This run uses the ASAP7 PDK with modified .lib files. The gates' delay, capacitance and power values were changed, so the results differ from those of the original ASAP7. The other PDK files (.lef, .gds, wire RC) are unchanged.

<file path="config.mk">
export PLATFORM = asap7
export DESIGN_NAME = decm
export DESIGN_NICKNAME = d
export VERILOG_FILES = /design/src/rtl/decm.sv
export SDC_FILE = /design/constraint.sdc
export NUM_CORES = 1
export LEC_CHECK = 0
export ABC_CLOCK_PERIOD_IN_PS = 395
export BUFFER_PORTS_ARGS = -buffer_cell BUFx2_ASAP7_75t_R
export CORE_UTILIZATION = 55
export CORNER = TC
export CTS_BUF_LIST = BUFx2_ASAP7_75t_R BUFx4_ASAP7_75t_R BUFx8_ASAP7_75t_R
export CTS_CLUSTER_DIAMETER = 30
export CTS_CLUSTER_SIZE = 20
export DETAILED_ROUTE_END_ITERATION = 8
export HOLD_SLACK_MARGIN = 6.0
export PLACE_DENSITY = 0.78
export SKIP_LAST_GASP = 1
export SYNTH_ARGS = -nofsm -noshare
export SYNTH_HDL_FRONTEND = slang
export SYNTH_SLANG_ARGS = --single-unit
export TC_NLDM_LIB_FILES = /design/modified/asap7sc7p5t_AO_RVT_TT_nldm_211120.lib /design/modified/asap7sc7p5t_INVBUF_RVT_TT_nldm_220122.lib /design/modified/asap7sc7p5t_OA_RVT_TT_nldm_211120.lib /design/modified/asap7sc7p5t_SIMPLE_RVT_TT_nldm_211120.lib /design/modified/asap7sc7p5t_SEQ_RVT_TT_nldm_220123.lib
export TNS_END_PERCENT = 20
</file>
<file path="constraint.sdc">
# times in ps, capacitances in fF
create_clock -name clk_i -period 395 [get_ports clk_i]
set_input_delay 118.5 -clock clk_i [delete_from_list [all_inputs] [get_ports clk_i]]
set_output_delay 118.5 -clock clk_i [all_outputs]
set_load 1 [all_outputs]
</file>
<file path="src/rtl/decm.sv">
// decm: RV32I decode stage with a two-entry (output + skid) elastic buffer on a valid/ready path.
// Optional CSR instruction decode is enabled by defining ECAP5_DPROC_ZICSR_EN.
module decm (
    input  logic        clk_i,
    input  logic        rst_i,
    input  logic        flush_i,
    input  logic        input_valid_i,
    output logic        input_ready_o,
    input  logic [31:0] instr_i,
    input  logic [31:0] pc_i,
    output logic        output_valid_o,
    input  logic        output_ready_i,
    output logic [31:0] pc_o,
    output logic [3:0]  opclass_o,
    output logic [4:0]  rd_o,
    output logic [4:0]  rs1_o,
    output logic [4:0]  rs2_o,
    output logic [2:0]  func3_o,
    output logic [6:0]  func7_o,
    output logic [31:0] imm_o
);

    localparam logic [3:0] CLS_LUI     = 4'd0;
    localparam logic [3:0] CLS_AUIPC   = 4'd1;
    localparam logic [3:0] CLS_JAL     = 4'd2;
    localparam logic [3:0] CLS_JALR    = 4'd3;
    localparam logic [3:0] CLS_BRANCH  = 4'd4;
    localparam logic [3:0] CLS_LOAD    = 4'd5;
    localparam logic [3:0] CLS_STORE   = 4'd6;
    localparam logic [3:0] CLS_OP_IMM  = 4'd7;
    localparam logic [3:0] CLS_OP      = 4'd8;
    localparam logic [3:0] CLS_FENCE   = 4'd9;
    localparam logic [3:0] CLS_SYSTEM  = 4'd10;
    localparam logic [3:0] CLS_ILLEGAL = 4'd15;

    localparam logic [4:0] OPC_LUI    = 5'b01101;
    localparam logic [4:0] OPC_AUIPC  = 5'b00101;
    localparam logic [4:0] OPC_JAL    = 5'b11011;
    localparam logic [4:0] OPC_JALR   = 5'b11001;
    localparam logic [4:0] OPC_BRANCH = 5'b11000;
    localparam logic [4:0] OPC_LOAD   = 5'b00000;
    localparam logic [4:0] OPC_STORE  = 5'b01000;
    localparam logic [4:0] OPC_OP_IMM = 5'b00100;
    localparam logic [4:0] OPC_OP     = 5'b01100;
    localparam logic [4:0] OPC_FENCE  = 5'b00011;
    localparam logic [4:0] OPC_SYSTEM = 5'b11100;

    localparam logic [31:0] WORD_ECALL  = 32'h0000_0073;
    localparam logic [31:0] WORD_EBREAK = 32'h0010_0073;

    typedef struct packed {
        logic [31:0]        pc;
        logic [3:0]         opclass;
        logic [4:0]         rd;
        logic [4:0]         rs1;
        logic [4:0]         rs2;
        logic [2:0]         func3;
        logic [6:0]         func7;
        logic signed [31:0] imm;
    } entry_t;

    function automatic logic signed [31:0] imm_i(input logic [31:0] w);
        return {{20{w[31]}}, w[31:20]};
    endfunction

    function automatic logic signed [31:0] imm_s(input logic [31:0] w);
        return {{20{w[31]}}, w[31:25], w[11:7]};
    endfunction

    function automatic logic signed [31:0] imm_b(input logic [31:0] w);
        return {{19{w[31]}}, w[31], w[7], w[30:25], w[11:8], 1'b0};
    endfunction

    function automatic logic signed [31:0] imm_u(input logic [31:0] w);
        return {w[31:12], 12'h000};
    endfunction

    function automatic logic signed [31:0] imm_j(input logic [31:0] w);
        return {{11{w[31]}}, w[31], w[19:12], w[20], w[30:21], 1'b0};
    endfunction

    function automatic logic system_legal(input logic [31:0] w);
`ifdef ECAP5_DPROC_ZICSR_EN
        if (w[14:12] != 3'b000 && w[14:12] != 3'b100) begin
            return 1'b1;
        end
`endif
        return (w == WORD_ECALL) || (w == WORD_EBREAK);
    endfunction

    function automatic logic shift_imm_illegal(input logic [2:0] f3, input logic [6:0] f7);
        return (f3 == 3'b001 && f7 != 7'h00) ||
               (f3 == 3'b101 && f7 != 7'h00 && f7 != 7'h20);
    endfunction

    function automatic logic op_legal(input logic [2:0] f3, input logic [6:0] f7);
        return (f7 == 7'h00) || (f7 == 7'h20 && (f3 == 3'b000 || f3 == 3'b101));
    endfunction

    // Register fields pass through untouched; only opclass and imm depend on legality.
    function automatic entry_t decode(input logic [31:0] w, input logic [31:0] pc);
        entry_t e;
        e.pc      = pc;
        e.rd      = w[11:7];
        e.rs1     = w[19:15];
        e.rs2     = w[24:20];
        e.func3   = w[14:12];
        e.func7   = w[31:25];
        e.opclass = CLS_ILLEGAL;
        e.imm     = '0;
        if (w[1:0] == 2'b11) begin
            case (w[6:2])
                OPC_LUI: begin
                    e.opclass = CLS_LUI;
                    e.imm     = imm_u(w);
                end
                OPC_AUIPC: begin
                    e.opclass = CLS_AUIPC;
                    e.imm     = imm_u(w);
                end
                OPC_JAL: begin
                    e.opclass = CLS_JAL;
                    e.imm     = imm_j(w);
                end
                OPC_JALR: begin
                    if (w[14:12] == 3'b000) begin
                        e.opclass = CLS_JALR;
                        e.imm     = imm_i(w);
                    end
                end
                OPC_BRANCH: begin
                    e.opclass = CLS_BRANCH;
                    e.imm     = imm_b(w);
                end
                OPC_LOAD: begin
                    e.opclass = CLS_LOAD;
                    e.imm     = imm_i(w);
                end
                OPC_STORE: begin
                    e.opclass = CLS_STORE;
                    e.imm     = imm_s(w);
                end
                OPC_OP_IMM: begin
                    if (!shift_imm_illegal(w[14:12], w[31:25])) begin
                        e.opclass = CLS_OP_IMM;
                        e.imm     = imm_i(w);
                    end
                end
                OPC_OP: begin
                    if (op_legal(w[14:12], w[31:25])) begin
                        e.opclass = CLS_OP;
                    end
                end
                OPC_FENCE: begin
                    e.opclass = CLS_FENCE;
                end
                OPC_SYSTEM: begin
                    if (system_legal(w)) begin
                        e.opclass = CLS_SYSTEM;
                        e.imm     = {20'h00000, w[31:20]};
                    end
                end
                default: begin
                    e.opclass = CLS_ILLEGAL;
                end
            endcase
        end
        return e;
    endfunction

    entry_t dec_p0;
    entry_t out_p1;
    entry_t skid_p1;
    logic   out_vld_p1;
    logic   skid_vld_p1;
    logic   accept;
    logic   emit;

    assign dec_p0        = decode(instr_i, pc_i);
    assign input_ready_o = rst_i & ~skid_vld_p1;
    assign accept        = input_valid_i & input_ready_o;
    assign emit          = out_vld_p1 & output_ready_i;

    // ---- stage p0 -> p1: output register plus skid entry ----
    // A full skid implies input_ready_o was low, so no accept can coincide with a skid drain.
    always_ff @(posedge clk_i) begin
        if (!rst_i) begin
            out_vld_p1  <= 1'b0;
            skid_vld_p1 <= 1'b0;
            out_p1      <= '0;
            skid_p1     <= '0;
        end else if (flush_i) begin
            out_vld_p1  <= 1'b0;
            skid_vld_p1 <= 1'b0;
        end else if (!out_vld_p1 || emit) begin
            if (skid_vld_p1) begin
                out_p1      <= skid_p1;
                out_vld_p1  <= 1'b1;
                skid_vld_p1 <= 1'b0;
            end else begin
                out_vld_p1 <= accept;
                if (accept) begin
                    out_p1 <= dec_p0;
                end
            end
        end else if (accept) begin
            skid_p1     <= dec_p0;
            skid_vld_p1 <= 1'b1;
        end
    end

    assign output_valid_o = out_vld_p1;
    assign pc_o           = out_p1.pc;
    assign opclass_o      = out_p1.opclass;
    assign rd_o           = out_p1.rd;
    assign rs1_o          = out_p1.rs1;
    assign rs2_o          = out_p1.rs2;
    assign func3_o        = out_p1.func3;
    assign func7_o        = out_p1.func7;
    assign imm_o          = out_p1.imm;

endmodule

</file>
<file path="asap7_excerpts/config.mk">
# From asap7/config.mk (excerpt)
# A value set with ?= is a default, which the design's own settings replace.
export DONT_USE_CELLS          = *x1p*_ASAP7* *xp*_ASAP7*
export DONT_USE_CELLS          += SDF* ICG*
export IO_PLACER_H             ?= M4
export IO_PLACER_V             ?= M5
export PLACE_DENSITY ?= 0.60
export MIN_ROUTING_LAYER       ?= M2
export MIN_CLK_ROUTING_LAYER   ?= M4
export MAX_ROUTING_LAYER       ?= M7
</file>
<file path="asap7_excerpts/tech.lef">
# From asap7/lef/asap7_tech_1x_201209.lef (excerpt)
LAYER M2
  TYPE ROUTING ;
  DIRECTION HORIZONTAL ;
  WIDTH 0.018 ;
  PITCH 0.045 0.036 ;
END M2
LAYER M3
  TYPE ROUTING ;
  DIRECTION VERTICAL ;
  PITCH 0.036 ;
  WIDTH 0.018 ;
END M3
LAYER M4
  TYPE ROUTING ;
  DIRECTION HORIZONTAL ;
  PITCH 0.048 ;
  WIDTH 0.024 ;
END M4
LAYER M5
  TYPE ROUTING ;
  DIRECTION VERTICAL ;
  PITCH 0.048 ;
  WIDTH 0.024 ;
END M5
LAYER M6
  TYPE ROUTING ;
  DIRECTION HORIZONTAL ;
  PITCH 0.064 ;
  WIDTH 0.032 ;
END M6
LAYER M7
  TYPE ROUTING ;
  DIRECTION VERTICAL ;
  PITCH 0.064 ;
  WIDTH 0.032 ;
  TYPE ROUTING ;
  DIRECTION VERTICAL ;
END M7
# From asap7/lef/asap7sc7p5t_28_R_1x_220121a.lef (excerpt)
SITE asap7sc7p5t
  CLASS CORE ;
  SIZE 0.054 BY 0.270 ;
END asap7sc7p5t
</file>
<file path="asap7_excerpts/setRC.tcl">
# From asap7/setRC.tcl (excerpt)
# kohm/um and fF/um, for estimates until the routed wires are extracted.
set_layer_rc -layer M2 -resistance 4.62311E-02 -capacitance 1.84542E-01
set_layer_rc -layer M3 -resistance 3.63251E-02 -capacitance 1.53955E-01
set_layer_rc -layer M4 -resistance 2.03083E-02 -capacitance 1.89434E-01
set_layer_rc -layer M5 -resistance 1.93005E-02 -capacitance 1.71593E-01
set_layer_rc -layer M6 -resistance 1.18619E-02 -capacitance 1.76146E-01
set_layer_rc -layer M7 -resistance 1.25311E-02 -capacitance 1.47030E-01
set_wire_rc -signal -resistance 3.23151E-02 -capacitance 1.73323E-01
set_wire_rc -clock -resistance 5.13971E-02 -capacitance 1.44549E-01
</file>
<file path="asap7_excerpts/modified/cells.lib">
/* modified .lib (not the original values) */
/* An excerpt, not the whole library; the values are the modified ones that the flow read. It holds,
   for a selection of cell families, the type with the most total area after synthesis of the first
   run. It also covers part of the worst setup path after synthesis of the first run. Delay tables
   are given for some arcs of that path, cut to the rows and columns near its slews and loads. The
   other tables are samples, cut to their first index points. All files have the units and
   conditions of the first. Everything else is left out. */
/* /design/modified/asap7sc7p5t_AO_RVT_TT_nldm_211120.lib (modified) */
library (asap7sc7p5t_AO_RVT_TT_nldm_211120) {
  delay_model : table_lookup;
  capacitive_load_unit (1,ff);
  leakage_power_unit : "1pW";
  time_unit : "1ps";
  voltage_unit : "1V";
  nom_voltage : 0.7;
  lu_table_template (delay_template_7x7_x1) {
    variable_1 : input_net_transition;
    variable_2 : total_output_net_capacitance;
  }
  cell (AO21x1_ASAP7_75t_R) {
    area : 0.08748;
    leakage_power () {
      value : 200.199;
    }
    pin (Y) {
      direction : output;
      function : "(A1 * A2) + (B)";
      timing () {
        related_pin : "A1";
        timing_sense : positive_unate;
        timing_type : combinational;
        cell_rise (delay_template_7x7_x1) {
          index_1 ("5, 10, 20");
          index_2 ("0.72, 1.44");
          values ( \
            "13.1262, 15.7026", \
            "13.9984, 16.5735", \
            "15.6005, 18.1784" \
          );
        }
      }
    }
    pin (A1) {
      direction : input;
      capacitance : 0.583826;
    }
    pin (A2) {
      direction : input;
      capacitance : 0.598521;
    }
    pin (B) {
      direction : input;
      capacitance : 0.599274;
    }
  }
}
/* /design/modified/asap7sc7p5t_INVBUF_RVT_TT_nldm_220122.lib (modified) */
library (asap7sc7p5t_INVBUF_RVT_TT_nldm_211120) {
  lu_table_template (delay_template_7x7_x1) {
    variable_1 : input_net_transition;
    variable_2 : total_output_net_capacitance;
  }
  power_lut_template (power_template_7x7_x1) {
    variable_1 : input_transition_time;
    variable_2 : total_output_net_capacitance;
  }
  cell (BUFx2_ASAP7_75t_R) {
    area : 0.0729;
    leakage_power () {
      value : 207.368;
    }
    pin (Y) {
      direction : output;
      function : "A";
      timing () {
        related_pin : "A";
        timing_sense : positive_unate;
        timing_type : combinational;
        cell_rise (delay_template_7x7_x1) {
          index_1 ("5, 10, 20, 40, 80");
          index_2 ("2.88, 5.76");
          values ( \
            "19.8799, 25.7453", \
            "21.5566, 27.5295", \
            "24.7495, 30.589", \
            "30.1088, 36.0092", \
            "37.3334, 43.2766" \
          );
        }
      }
      internal_power () {
        related_pin : "A";
        rise_power (power_template_7x7_x1) {
          index_1 ("5, 10");
          index_2 ("1.44, 2.88, 5.76");
          values ( \
            "0.121655, 0.127473, 0.132726", \
            "0.119104, 0.124438, 0.130388" \
          );
        }
      }
    }
    pin (A) {
      direction : input;
      capacitance : 0.486194;
    }
  }
  cell (INVx1_ASAP7_75t_R) {
    area : 0.04374;
    leakage_power () {
      value : 66.5064;
    }
    pin (Y) {
      direction : output;
      function : "!A";
      timing () {
        related_pin : "A";
        timing_sense : negative_unate;
        timing_type : combinational;
        cell_rise (delay_template_7x7_x1) {
          index_1 ("5, 10, 20");
          index_2 ("0.72, 1.44");
          values ( \
            "5.38758, 7.67618", \
            "6.7855, 9.0604", \
            "9.0427, 11.9095" \
          );
        }
      }
    }
    pin (A) {
      direction : input;
      capacitance : 0.638526;
    }
  }
}
/* /design/modified/asap7sc7p5t_OA_RVT_TT_nldm_211120.lib (modified) */
library (asap7sc7p5t_OA_RVT_TT_nldm_211120) {
  lu_table_template (delay_template_7x7_x1) {
    variable_1 : input_net_transition;
    variable_2 : total_output_net_capacitance;
  }
  power_lut_template (power_template_7x7_x1) {
    variable_1 : input_transition_time;
    variable_2 : total_output_net_capacitance;
  }
  cell (OA21x2_ASAP7_75t_R) {
    area : 0.10206;
    leakage_power () {
      value : 172.487;
    }
    pin (Y) {
      direction : output;
      function : "(A1 * B) + (A2 * B)";
      timing () {
        related_pin : "A1";
        timing_sense : positive_unate;
        timing_type : combinational;
        cell_rise (delay_template_7x7_x1) {
          index_1 ("5, 10");
          index_2 ("1.44, 2.88");
          values ( \
            "11.3588, 13.3449", \
            "12.1779, 14.1625" \
          );
        }
      }
      internal_power () {
        related_pin : "B";
        when : "(!A1 * A2)";
        rise_power (power_template_7x7_x1) {
          index_1 ("5, 10, 20");
          index_2 ("1.44, 2.88, 5.76");
          values ( \
            "0.197377, 0.206915, 0.216592", \
            "0.193169, 0.20242, 0.212344", \
            "0.188414, 0.192696, 0.203475" \
          );
        }
      }
    }
    pin (A1) {
      direction : input;
      capacitance : 0.449294;
    }
    pin (A2) {
      direction : input;
      capacitance : 0.473762;
    }
    pin (B) {
      direction : input;
      capacitance : 0.46385;
    }
  }
}
/* /design/modified/asap7sc7p5t_SIMPLE_RVT_TT_nldm_211120.lib (modified) */
library (asap7sc7p5t_SIMPLE_RVT_TT_nldm_211120) {
  lu_table_template (delay_template_7x7_x1) {
    variable_1 : input_net_transition;
    variable_2 : total_output_net_capacitance;
  }
  cell (AND2x2_ASAP7_75t_R) {
    area : 0.08748;
    leakage_power () {
      value : 133.31;
    }
    pin (Y) {
      direction : output;
      function : "(A * B)";
      timing () {
        related_pin : "B";
        timing_sense : positive_unate;
        timing_type : combinational;
        cell_rise (delay_template_7x7_x1) {
          index_1 ("20, 40, 80");
          index_2 ("1.44, 2.88");
          values ( \
            "14.695, 16.878", \
            "17.8032, 20.0397", \
            "21.9144, 24.1752" \
          );
        }
      }
    }
    pin (A) {
      direction : input;
      capacitance : 0.343161;
    }
    pin (B) {
      direction : input;
      capacitance : 0.373689;
    }
  }
  cell (NAND2x1_ASAP7_75t_R) {
    area : 0.08748;
    leakage_power () {
      value : 156.013;
    }
    pin (Y) {
      direction : output;
      function : "(!A) + (!B)";
      timing () {
        related_pin : "A";
        timing_sense : negative_unate;
        timing_type : combinational;
        cell_rise (delay_template_7x7_x1) {
          index_1 ("5, 10");
          index_2 ("0.72, 1.44, 2.88");
          values ( \
            "6.4338, 8.27161, 11.8561", \
            "7.49735, 9.39548, 12.968" \
          );
        }
      }
    }
    pin (A) {
      direction : input;
      capacitance : 0.871361;
    }
    pin (B) {
      direction : input;
      capacitance : 0.871491;
    }
  }
  cell (NOR2x1_ASAP7_75t_R) {
    area : 0.08748;
    leakage_power () {
      value : 112.426;
    }
    pin (Y) {
      direction : output;
      function : "(!A * !B)";
      timing () {
        related_pin : "A";
        timing_sense : negative_unate;
        timing_type : combinational;
        cell_rise (delay_template_7x7_x1) {
          index_1 ("5, 10");
          index_2 ("0.72, 1.44");
          values ( \
            "8.07165, 10.5117", \
            "9.37932, 11.8386" \
          );
        }
      }
    }
    pin (A) {
      direction : input;
      capacitance : 1.00136;
    }
    pin (B) {
      direction : input;
      capacitance : 1.01718;
    }
  }
  cell (OR3x1_ASAP7_75t_R) {
    area : 0.08748;
    leakage_power () {
      value : 120.52;
    }
    pin (Y) {
      direction : output;
      function : "(A) + (B) + (C)";
      timing () {
        related_pin : "A";
        timing_sense : positive_unate;
        timing_type : combinational;
        cell_rise (delay_template_7x7_x1) {
          index_1 ("5, 10");
          index_2 ("0.72, 1.44");
          values ( \
            "12.7725, 15.7104", \
            "14.3812, 17.3135" \
          );
        }
      }
    }
    pin (A) {
      direction : input;
      capacitance : 0.609254;
    }
    pin (B) {
      direction : input;
      capacitance : 0.569654;
    }
    pin (C) {
      direction : input;
      capacitance : 0.569948;
    }
  }
  cell (XOR2x2_ASAP7_75t_R) {
    area : 0.16038;
    leakage_power () {
      value : 366.121;
    }
    pin (Y) {
      direction : output;
      function : "(A * !B) + (!A * B)";
      timing () {
        related_pin : "A";
        timing_sense : positive_unate;
        timing_type : combinational;
        when : "!B";
        cell_rise (delay_template_7x7_x1) {
          index_1 ("5, 10");
          index_2 ("1.44, 2.88");
          values ( \
            "22.8453, 26.7198", \
            "24.0417, 27.9135" \
          );
        }
      }
    }
    pin (A) {
      direction : input;
      capacitance : 0.727461;
    }
    pin (B) {
      direction : input;
      capacitance : 0.767904;
    }
  }
}
/* /design/modified/asap7sc7p5t_SEQ_RVT_TT_nldm_220123.lib (modified) */
library (asap7sc7p5t_SEQ_RVT_TT_nldm_220123) {
  lu_table_template (delay_template_7x7) {
    variable_1 : input_net_transition;
    variable_2 : total_output_net_capacitance;
  }
  power_lut_template (passive_power_template_7x1) {
    variable_1 : input_transition_time;
  }
  cell (DFFHQNx1_ASAP7_75t_R) {
    area : 0.2916;
    leakage_power () {
      value : 321.632;
    }
    pin (QN) {
      direction : output;
      function : "IQN";
      timing () {
        related_pin : "CLK";
        timing_sense : non_unate;
        timing_type : rising_edge;
        cell_rise (delay_template_7x7) {
          index_1 ("5, 10, 20");
          index_2 ("0.72, 1.44, 2.88");
          values ( \
            "35.6331, 39.3365, 45.3681", \
            "36.9446, 40.6522, 46.6851", \
            "39.4209, 43.1295, 49.1618" \
          );
        }
      }
    }
    pin (CLK) {
      direction : input;
      capacitance : 0.465241;
      internal_power () {
        when : "(!D * !QN)";
        fall_power (passive_power_template_7x1) {
          index_1 ("5, 10");
          values ( \
            "0.390209, 0.387875" \
          );
        }
      }
    }
    pin (D) {
      direction : input;
      capacitance : 0.547646;
    }
    ff (IQN,IQNN) {
      clocked_on : "CLK";
      next_state : "!D";
    }
  }
}
</file>
The following results are with the modified .lib, not the original.
# Yosys cells after proc, flatten, opt, wreduce, memory -nomap -nowiden
# Index checks and enable logic that the tools add are counted.
[op_classes]
bitwise_logic = 7
n_eq_ne = 17
n_reduce_logical = 20
muxes = 14
[op_table]
columns = ["cell", "count"]
rows = [
  ["case mux 32 bit (8 select lines)", 1],
  ["two-way mux 93 bit", 2],
  ["two-way mux 32 bit", 3],
  ["case mux 4 bit (11 select lines)", 1],
  ["== test 32 x 21 -> 1 bit (second input constant)", 1],
  ["== test 32 x 7 -> 1 bit (second input constant)", 1],
  ["== test 5 bit (second input constant)", 4],
  ["== test 5 x 4 -> 1 bit (second input constant)", 3],
  ["two-way mux 12 bit", 1],
  ["two-way mux 4 bit", 3],
  ["== test 5 x 3 -> 1 bit (second input constant)", 2],
  ["== test 7 x 6 -> 1 bit (second input constant)", 1],
  ["zero test 7 bit", 1],
  ["!= test 7 x 6 -> 1 bit (second input constant)", 1],
  ["nonzero test 7 bit", 1],
  ["two-way mux 3 bit", 2],
  ["AND reduction 3 bit", 2],
  ["== test 5 x 2 -> 1 bit (second input constant)", 1],
  ["zero test 5 bit", 1],
  ["logical OR 1 bit", 5],
  ["logical AND 1 bit", 4],
  ["NOT 1 bit", 4],
  ["OR reduction 2 bit", 2],
  ["AND 1 bit", 3],
  ["8 further kinds", 8],
]
[word_totals]
regBits = 188
input_bits = 69

# Longest topological paths before layout
# Gate-level depths: netlist of the first run.
[depth]
depth_word = 9
mapped_depth = 9
ltp_nobuf = 6

# Worst setup path after synthesis of the first run
# No wires, ideal clock.
[synth_timing]
path_type = "input-to-output"
start = "input rst_i"
end = "output input_ready_o"
n_path_buf = 4
cell_stages = 5
arrival_time_ps = 241.2
t_required_ps = 276.5
slack_ps = 35.3
path_cell_list = "BUFx2 BUFx2 BUFx2 BUFx2 AND2x2"
[synth_via]
elab_chain_cells = 1
[synth_rtl]
columns = ["item", "line_no", "source"]
rows = [
  ["start: declaration", "5", "input logic rst_i,"],
  ["AND 1 bit", "180", "assign input_ready_o = rst_i & ~skid_vld_p1;"],
  ["end: declaration", "8", "output logic input_ready_o,"],
]
# Every way passes these cells.

# Final worst setup path of the first run
[layout_timing]
start = "register skid_vld_p1"
end = "output input_ready_o"
[layout_via]
elab_chain_cells = 2
[layout_rtl]
columns = ["item", "line_no", "source"]
rows = [
  ["start: declaration", "175", "logic skid_vld_p1;"],
  ["start signal: assignment", "189", "skid_vld_p1 <= 1'b0;"],
  ["start signal: assignment", "194", "skid_vld_p1 <= 1'b0;"],
  ["start signal: assignment", "199", "skid_vld_p1 <= 1'b0;"],
  ["NOT 1 bit", "180", ""],
  ["AND 1 bit", "180", ""],
]
# Every way passes these cells.

# Cells and area after synthesis of the first run, for the excerpt's cell types
[synth_cells_by_type]
columns = ["cell_type", "count", "total_area_um2"]
rows = [
  ["DFFHQNx1", 188, 54.821],
  ["BUFx2", 218, 15.892],
  ["OA21x2", 152, 15.513],
  ["NAND2x1", 127, 11.110],
  ["NOR2x1", 95, 8.311],
  ["AO21x1", 66, 5.774],
  ["INVx1", 106, 4.636],
  ["AND2x2", 28, 2.449],
  ["OR3x1", 15, 1.312],
  ["XOR2x2", 1, 0.160],
  ["other types (19)", 239, 27.571],
  ["total", 1235, 147.550],
]

# Cell delays on the worst setup path before layout of the first run
# No wires, ideal clock.
[synth_launch]
path_type = "input-to-output"
input_arrival_ps = 118.5
[synth_arcs]
columns = ["cell_type", "pins", "edge_in_out", "input_slew_ps", "fanout", "load_cap_fF", "arc_delay_ps", "t_out_ps"]
rows = [
  ["BUFx2", "A->Y", "rise->rise", 0.0, 10, 4.79, 22.0, 140.5],
  ["BUFx2", "A->Y", "rise->rise", 24.1, 10, 4.54, 29.2, 169.7],
  ["BUFx2", "A->Y", "rise->rise", 23.2, 10, 4.23, 28.3, 198.1],
  ["BUFx2", "A->Y", "rise->rise", 21.9, 10, 4.55, 28.6, 226.7],
  ["AND2x2", "B->Y", "rise->rise", 23.2, 1, 1.00, 14.5, 241.2],
]
[synth_capture]
arrival_time_ps = 241.2
t_required_ps = 276.5
slack_ps = 35.3

The following results are with the modified .lib, not the original.
==> results of run 1 <==
stage by stage:
step | setup WS, ps | power, µW | cell area, µm² | cells | hold WS (ps)
after floorplan | 35.27 | 520.5 | 147.6 | 1235 | 46.37
after global placement | 39.08 | 549.5 | 149.0 | 1317 | 47.22
after detailed placement | 37.55 | 550.3 | 149.0 | 1317 | 47.25
after CTS | 33.97 | 888.9 | 155.0 | 1348 | 43.09
after global routing | 31.81 | 912.8 | 155.0 | 1348 | 44.23
final | 44.37 | 885.6 | 155.0 | 1348 | 43.12
layout make-up:
class                           instances  share of cell area [%]
Sequential cell                       188                   35.38
Clock inverter                         14                   2.041
Multi-Input combinational cell        719                   46.27
Clock buffer                           17                   1.871
Tap cell                              120                   2.257
Inverter                              106                   2.990
Timing Repair Buffer                  184                   9.197
metal layers:
| metal | GRT usage (%) | up-vias |
|---|---|---|
| M7 | 0 | - |
| M6 | 0 | 0 |
| M5 | 2.554 | 2 |
| M4 | 3.663 | 117 |
| M3 | 18.94 | 661 |
| M2 | 24.73 | 5330 |
| M1 | - | 3987 |
final timing paths:
kind	endpoint	slack, ps	cells past startpoint
max	input_ready_o	44	3
min	imm_o[31]	43	2
max reg2reg	skid_p1[40]	107	5
min reg2reg	imm_o[31]	43	2
cell families after synthesis:
| family | after synthesis | share of synthesized area (%) |
|---|---|---|
| flip-flops | 188 | 37.15 |
| AO/OA/AOI/OAI | 400 | 29.20 |
| XOR/XNOR | 1 | 0.1087 |
| buffers and inverters | 328 | 14.23 |
| AND/OR/NAND/NOR | 318 | 19.31 |
cells in the mapped netlist:
master	number	area, µm²
OA22x2	1	0.1458
OA211x2	129	15.05
NAND3x1	1	0.1604
AND5x1	2	0.2333
NOR3x1	4	0.6415
AO32x1	4	0.4666
AO21x1	66	5.774
BUFx6f	2	0.2916
DFFHQNx1	188	54.82
OR4x1	10	1.021
NAND2x1	127	11.11
AND2x2	28	2.449
BUFx2	218	15.89
AOI211x1	1	0.1750
AND4x1	1	0.1021
XOR2x2	1	0.1604
OA21x2	152	15.51
BUFx3	2	0.1750
OR2x2	5	0.4374
AOI21x1	5	0.5832
AND3x1	27	2.362
OR3x1	15	1.312
OA31x2	3	0.6561
OR5x1	3	0.3499
INVx1	106	4.636
AO22x1	2	0.2624
OAI21x1	32	3.732
NOR2x1	95	8.311
AO221x1	5	0.7290
flip-flops by register name, indices dropped and copies added (netlist names):
name,count
rs1_o,5
imm_o,32
rd_o,5
func3_o,3
skid_vld_p1,1
func7_o,7
rs2_o,5
pc_o,32
opclass_o,4
output_valid_o,1
skid_p1,93
power by group through the flow:
stage | registers [µW] | logic, µW | clock network (µW)
after floorplan | 421 | 99.5 | 0
after global placement | 422 | 128 | 0
after detailed placement | 422 | 128 | 0
after CTS | 407 | 129 | 353
after global routing | 407 | 136 | 370
final | 407 | 128 | 351
critical path, stage by stage, from the launching register on:
cell and delay (ps):
DFFHQNx3 57, BUFx6f 46, AND2x2 29, BUFx2 19
==> results.toml, run 1 <==
[drt]
wl_m3_mm = 1.341
routedWlPerCell_um = 2.160
vias = 10100
drt-total-wl_mm = 2.912
drtPass1Iterations = 4
wl_m2_mm = 1.168
drc = 0
route.m4.wl_um = 304
top_layer = "M6"
routed_via_density = 7.490
drtIter0Drc = 264
antenna_left = 0

[timing]
finalSetupViolCount = 0
fin_crit_sh_pct = 88.77
clock_skew_ps = 5.410
min_period_ps = 350.6
fmax_mhz = 2852
max_slew_margin_pct = 36.58
tightest_slew_ps = 202.9
hold_viol = 0
fin_tns_setup_ps = 0
drv_slew = 0
rsz0062_at_grt = "false"

[pwr]
power.switching_uw = 306.0
seq_power_share_pct = 45.9
p_sw_share_pct = 34.56
powerDensity_nw_per_um2 = 5712
p_int_uw = 579.4
ir_drop_mv = 3.027
p_clk_share_pct = 39.6
pwr-share-comb_pct = 14.5
p_leak_uw = 0.1909

[final_layout]
layout-drive-gt1-share_pct = 43.57
antenna-diode-count = 0
fill_cells = 1398
area_growth_pct = 5.079
final_cell_mix = "187 x DFFHQNx1, 162 x BUFx2, 152 x OA21x2, 129 x OA211x2, 127 x NAND2x1"
utilization_pct = 58.69
regArea_um2 = 54.85
finalNetCount = 1285
layout_commonest_cell = "DFFHQNx1"
multi_input_area_um2 = 71.73

[cts]
cts_resized = 0
cts_made_buffers = 17
cts_tree = "done"
root_buffer = "BUFx4"
clock_latency_ps = 77
clkTransAtPathRegs_ps = 21
postCtsSetupBuffers = 0
cts_hold_buf = 0
h-tree-depth = 4
clock_tree.buffer_depth = 2
cts.sinks = 188

[synth]
syn_avg_cell_area_um2 = 0.1195
syn-num-nets = 1304
synth_seq_cells = 188
ys_types = 29
yosysWarnings = 1
synthCells = 1235
synth-seq-area-share_pct = 37.15
syn-cell-area_um2 = 147.6

[run_status]
status = "complete, no violations"

[place]
gp_congestion = 0.5841
port_buffers = 163
hpwl_mm = 2.022

[floorplanning]
num_io_pins = 164
num_rows = 60
initial_core_util_pct = 55.85
dieArea_um2 = 337.8
core_um2 = 264.2
die_y_um = 18.38
die_w_um = 18.38

[hold_path]
hold_path_class = "reg2reg"
hp-start = "skid_p1[31]"

[grt]
grt_pass1_vias = 9046
grt_overflow = 0
grt_max_degree = 117
grt_use_total_pct = 10.15
grt_first_pass_wirelength_mm = 4.550

[worst_setup_path]
start_kind = "flop"
end_kind = "output pin"
critPathMaxFanout = 80
cp-startpoint = "skid_vld_p1"
r2r-start = "skid_vld_p1"
critPathKind = "reg2out"
crit_required_ps = 277
worst_ep_arrival_time_ps = 232

[flow_run]
drv_cap = 0
Power figures use the tool's default switching activity.
==> inputs of run 2 (changes only) <==
- CORE_MARGIN: default -> 2
The following results are with the modified .lib, not the original.
==> run 2 against run 1 <==
Net effect: first-iteration DRC count rose by 28%; wire length rose by 7.6%; total power rose by 0.37%; flip-flop and latch count did not move; clock power barely moved; non-clock buffer count fell by 1; critical path type unchanged; critical endpoint unchanged; highest routed layer is now M5.
==> results.toml, run 2 (synthesis gave the netlist of run 1 again) <==
[drt]
drtIter0Drc = 339
routed_via_density = 7.592
vias = 10230
drt-total-wl_mm = 3.134
drtPass1Iterations = 4
antenna_left = 0
routedWlPerCell_um = 2.327
drc = 0

[flow_run]
drv_cap = 0

[worst_setup_path]
crit_buf_inv = 1
crit_required_ps = 277
critPathMaxStageDelay_ps = 89
critPathKind = "reg2out"
r2r.worst_path.cells = 6
crit_chain = "AND2x2 -> BUFx2"
r2r-start = "skid_vld_p1"
r2r_end = "func7_o[4]"
start_kind = "flop"
critPathMaxFanout = 35
reg2reg_slack_ps = 102
crit_family = "flip-flops"
slowest_stage = "DFFHQNx3"
end_kind = "output pin"
worst_ep_arrival_time_ps = 218

[timing]
tightest_slew_ps = 144.6
hold_viol = 0
fmax_mhz = 2969
max_slew_margin_pct = 54.82
finalSetupViolCount = 0
fin_ws_ps = 58.22
clock_skew_ps = 6.509
drv_slew = 0
fin_tns_setup_ps = 0
fin_crit_sh_pct = 85.26
rsz0062_at_grt = "false"
min_period_ps = 336.8

[floorplanning]
core_um2 = 264.2
num_rows = 60
die_y_um = 20.38
dieArea_um2 = 415.3
die_w_um = 20.38
initial_core_util_pct = 55.85
num_io_pins = 164

[cts]
cts_tree = "done"
cts_hold_buf = 0
cts.sinks = 188
cts_made_buffers = 17
h-tree-depth = 4
clock_latency_ps = 79
clkTransAtPathRegs_ps = 20
cts_resized = 0
root_buffer = "BUFx4"
postCtsSetupBuffers = 0
clock_tree.buffer_depth = 2

[place]
gp_congestion = 0.6245
hpwl_mm = 2.221
place_ws_ps = 38.52
port_buffers = 163

[final_layout]
regArea_um2 = 54.85
multi_input_area_um2 = 71.73
finalNetCount = 1284
layout_commonest_cell = "DFFHQNx1"
layout-drive-gt1-share_pct = 43.52
area_growth_pct = 4.802
antenna-diode-count = 0
final_cell_mix = "187 x DFFHQNx1, 162 x BUFx2, 152 x OA21x2, 129 x OA211x2, 127 x NAND2x1"
largest-register = "skid_p1"
largest_reg_flops = 93
fill_cells = 1388

[hold_path]
hp-start = "skid_p1[6]"
hold_path_class = "reg2reg"
hold_end = "imm_o[6]"
min_path_cells = 2

[pwr]
p_leak_uw = 0.1899
power_uw = 888.8
powerDensity_nw_per_um2 = 5748
ir_drop_mv = 2.623

[run_status]
status = "complete, no violations"

[grt]
grt_max_degree = 74
grt_first_pass_wirelength_mm = 4.814
grt_use_total_pct = 8.920
grt_overflow = 0
grt_pass1_vias = 9019
-- run 2: worst max path at each step --
stage	slack, ps	end	start	cells after the start
after CTS	58	input_ready_o	skid_vld_p1	2
after detailed placement	39	opclass_o[0]	instr_i[26]	7
final	58	input_ready_o	skid_vld_p1	2
after global placement	40	opclass_o[0]	instr_i[26]	7
after global routing	51	input_ready_o	skid_vld_p1	2
after floorplan	35	input_ready_o	rst_i	5
-- run 2: power by group --
group	total [µW]	switching (µW)	internal (µW)
combinational	129	67.5	61.0
sequential	407	9.55	397
clock	353	227	126
-- run 2: worst register-to-register path, stage by stage, from the launching register on --
cell	delay (ps)
DFFHQNx3	89
INVx1	46
AOI21x1	18
OR3x1	40
BUFx6f	33
NAND2x1	44
OA211x2	15
-- run 2: final cells by class --
cell class / instances / area share, %
inverter: 106 / 2.998
multi-input combinational: 719 / 46.39
clock buffer: 18 / 1.989
sequential: 188 / 35.47
clock inverter: 13 / 1.839
tap: 120 / 2.263
timing repair buffer: 183 / 9.052
-- run 2: layer usage --
| metal | global-route usage (%) | part of all wire (%) | wire, µm |
|---|---|---|---|
| M2 | 20.92 | 38 | 1204 |
| M3 | 16.25 | 44 | 1385 |
| M4 | 4.132 | 13 | 409 |
| M5 | 2.585 | 4.3 | 134 |
| M6 | 0 | 0 | 0 |
| M7 | 0 | 0 | 0 |
-- run 2: metrics by stage --
step / util (%) / hold WS, ps / cells / area [µm²]
after floorplan: - / 46.37 / 1235 / 147.6
after global placement: 56.29 / 46.91 / 1316 / 148.7
after detailed placement: 56.29 / 47.42 / 1316 / 148.7
after CTS: 58.53 / 43.25 / 1347 / 154.6
after global routing: 58.53 / 43.77 / 1347 / 154.6
final: 58.53 / 42.89 / 1347 / 154.6
==> inputs of run 3 (changes only) <==
- REMOVE_ABC_BUFFERS: default -> 1
The following results are with the modified .lib, not the original.
==> run 3 against run 2 <==
Net effect: combinational power barely moved; core utilization fell by 0.17 points; wire length fell by 5.5%; fmax rose by 4.8%; count of clock-buffer cells in the layout did not move; hold slack got worse by 0.59 ps; flip-flop and latch count did not move; global-route usage fell by 0.58 points; clock skew rose by 1.1 ps; critical path depth did not move; first-iteration DRC count fell by 20%; largest cell class unchanged; highest routed layer unchanged.
==> results.toml, run 3 (synthesis gave the netlist of run 1 again) <==
[run_status]
status = "complete, no violations"

[drt]
drtIter0Drc = 272
antenna_left = 0
routed_via_density = 7.509
route.m4.wl_um = 364
vias = 10110
drtPass1Iterations = 4
wl_m2_mm = 1.187
drt-total-wl_mm = 2.963
routedWlPerCell_um = 2.201
drc = 0
wl_m3_mm = 1.295

[worst_setup_path]
worst_ep_arrival_time_ps = 203
crit_required_ps = 277
start_kind = "flop"
critPathKind = "reg2out"
end_kind = "output pin"
crit_family = "flip-flops"
critPathMaxStageDelay_ps = 82
crit_buf_inv = 1
critPathMaxFanout = 23
slowest_stage = "DFFHQNx3"
crit_chain = "AND2x2 -> BUFx2"

[final_layout]
fill_cells = 1385
final_cell_mix = "187 x DFFHQNx1, 163 x BUFx2, 152 x OA21x2, 129 x OA211x2, 127 x NAND2x1"
largest-register = "skid_p1"
finalNetCount = 1282
layout-drive-gt1-share_pct = 43.47
area_growth_pct = 4.496
antenna-diode-count = 0
multi_input_area_um2 = 71.73
largest_reg_flops = 93
utilization_pct = 58.36
regArea_um2 = 54.85
layout_commonest_cell = "DFFHQNx1"

[grt]
grt_use_total_pct = 8.344
grt_first_pass_wirelength_mm = 4.548
grt_overflow = 0
grt_max_degree = 114
grt_pass1_vias = 8706

[cts]
h-tree-depth = 4
cts_made_buffers = 17
cts_resized = 0
root_buffer = "BUFx4"
cts.sinks = 188
clock_latency_ps = 79
clock_tree.buffer_depth = 2
cts_hold_buf = 0
cts_tree = "done"
clkTransAtPathRegs_ps = 22
postCtsSetupBuffers = 0

[timing]
min_period_ps = 321.5
hold_viol = 0
drv_slew = 0
holdWs_ps = 42.30
clock_skew_ps = 7.609
max_slew_margin_pct = 15.56
fmax_mhz = 3110
fin_crit_sh_pct = 81.39
rsz0062_at_grt = "false"
finalSetupViolCount = 0
tightest_slew_ps = 270.2
fin_ws_ps = 73.49

[pwr]
power_uw = 882.7
ir_drop_mv = 2.730
p_leak_uw = 0.1892
powerDensity_nw_per_um2 = 5725

[floorplanning]
num_io_pins = 164
die_y_um = 20.38
core_um2 = 264.2
dieArea_um2 = 415.3
initial_core_util_pct = 55.85
num_rows = 60
die_w_um = 20.38

[flow_run]
drv_cap = 0

[hold_path]
hold_path_class = "reg2reg"

[place]
hpwl_mm = 2.029
place_ws_ps = 36.81
port_buffers = 163
gp_congestion = 0.5962
[run 3: layer usage]
metal	track usage [%]	share of wire, %
M7	0	0
M6	0	0
M3	15.14	44
M5	2.141	3.9
M4	3.860	12
M2	19.89	40
[run 3: where the power goes]
group	internal, µW	leakage, µW	switching [µW]	total [µW]
clock network	122	0.00843	225	348
logic	62.2	0.122	66.1	128
registers	397	0.0583	9.40	407
[run 3: per-stage QoR]
| step | setup TNS (ps) | instance area (µm²) | cells |
|---|---|---|---|
| 2_1_floorplan | -79244 | 131.2 | 1013 |
| 3_3_place_gp | 0 | 148.5 | 1314 |
| 3_5_place_dp | 0 | 148.5 | 1314 |
| 4_1_cts | 0 | 154.2 | 1346 |
| 5_1_grt | 0 | 154.2 | 1346 |
| 6_report | 0 | 154.2 | 1346 |
[run 3: final timing paths]
kind | start | to | slack (ps) | cells after the start
setup / recovery | skid_vld_p1 | input_ready_o | 73 | 2
hold reg to reg | skid_p1[18] | imm_o[18] | 42 | 2
setup reg to reg | skid_vld_p1 | imm_o[7] | 91 | 6
hold / removal | skid_p1[18] | imm_o[18] | 42 | 2
[run 3: final cells by class]
type	instances	area share, %
flip-flops and latches	188	35.57
clock inverters	14	1.730
inverters	106	3.007
well taps	120	2.269
multi-input cells	719	46.52
clock buffers	18	1.929
repair buffers	181	8.964
[run 3: tightest hold or removal path, cell delays in order (launching register included)]
cell	delay (ps)
DFFHQNx1	43
OAI21x1	5
OA21x2	12
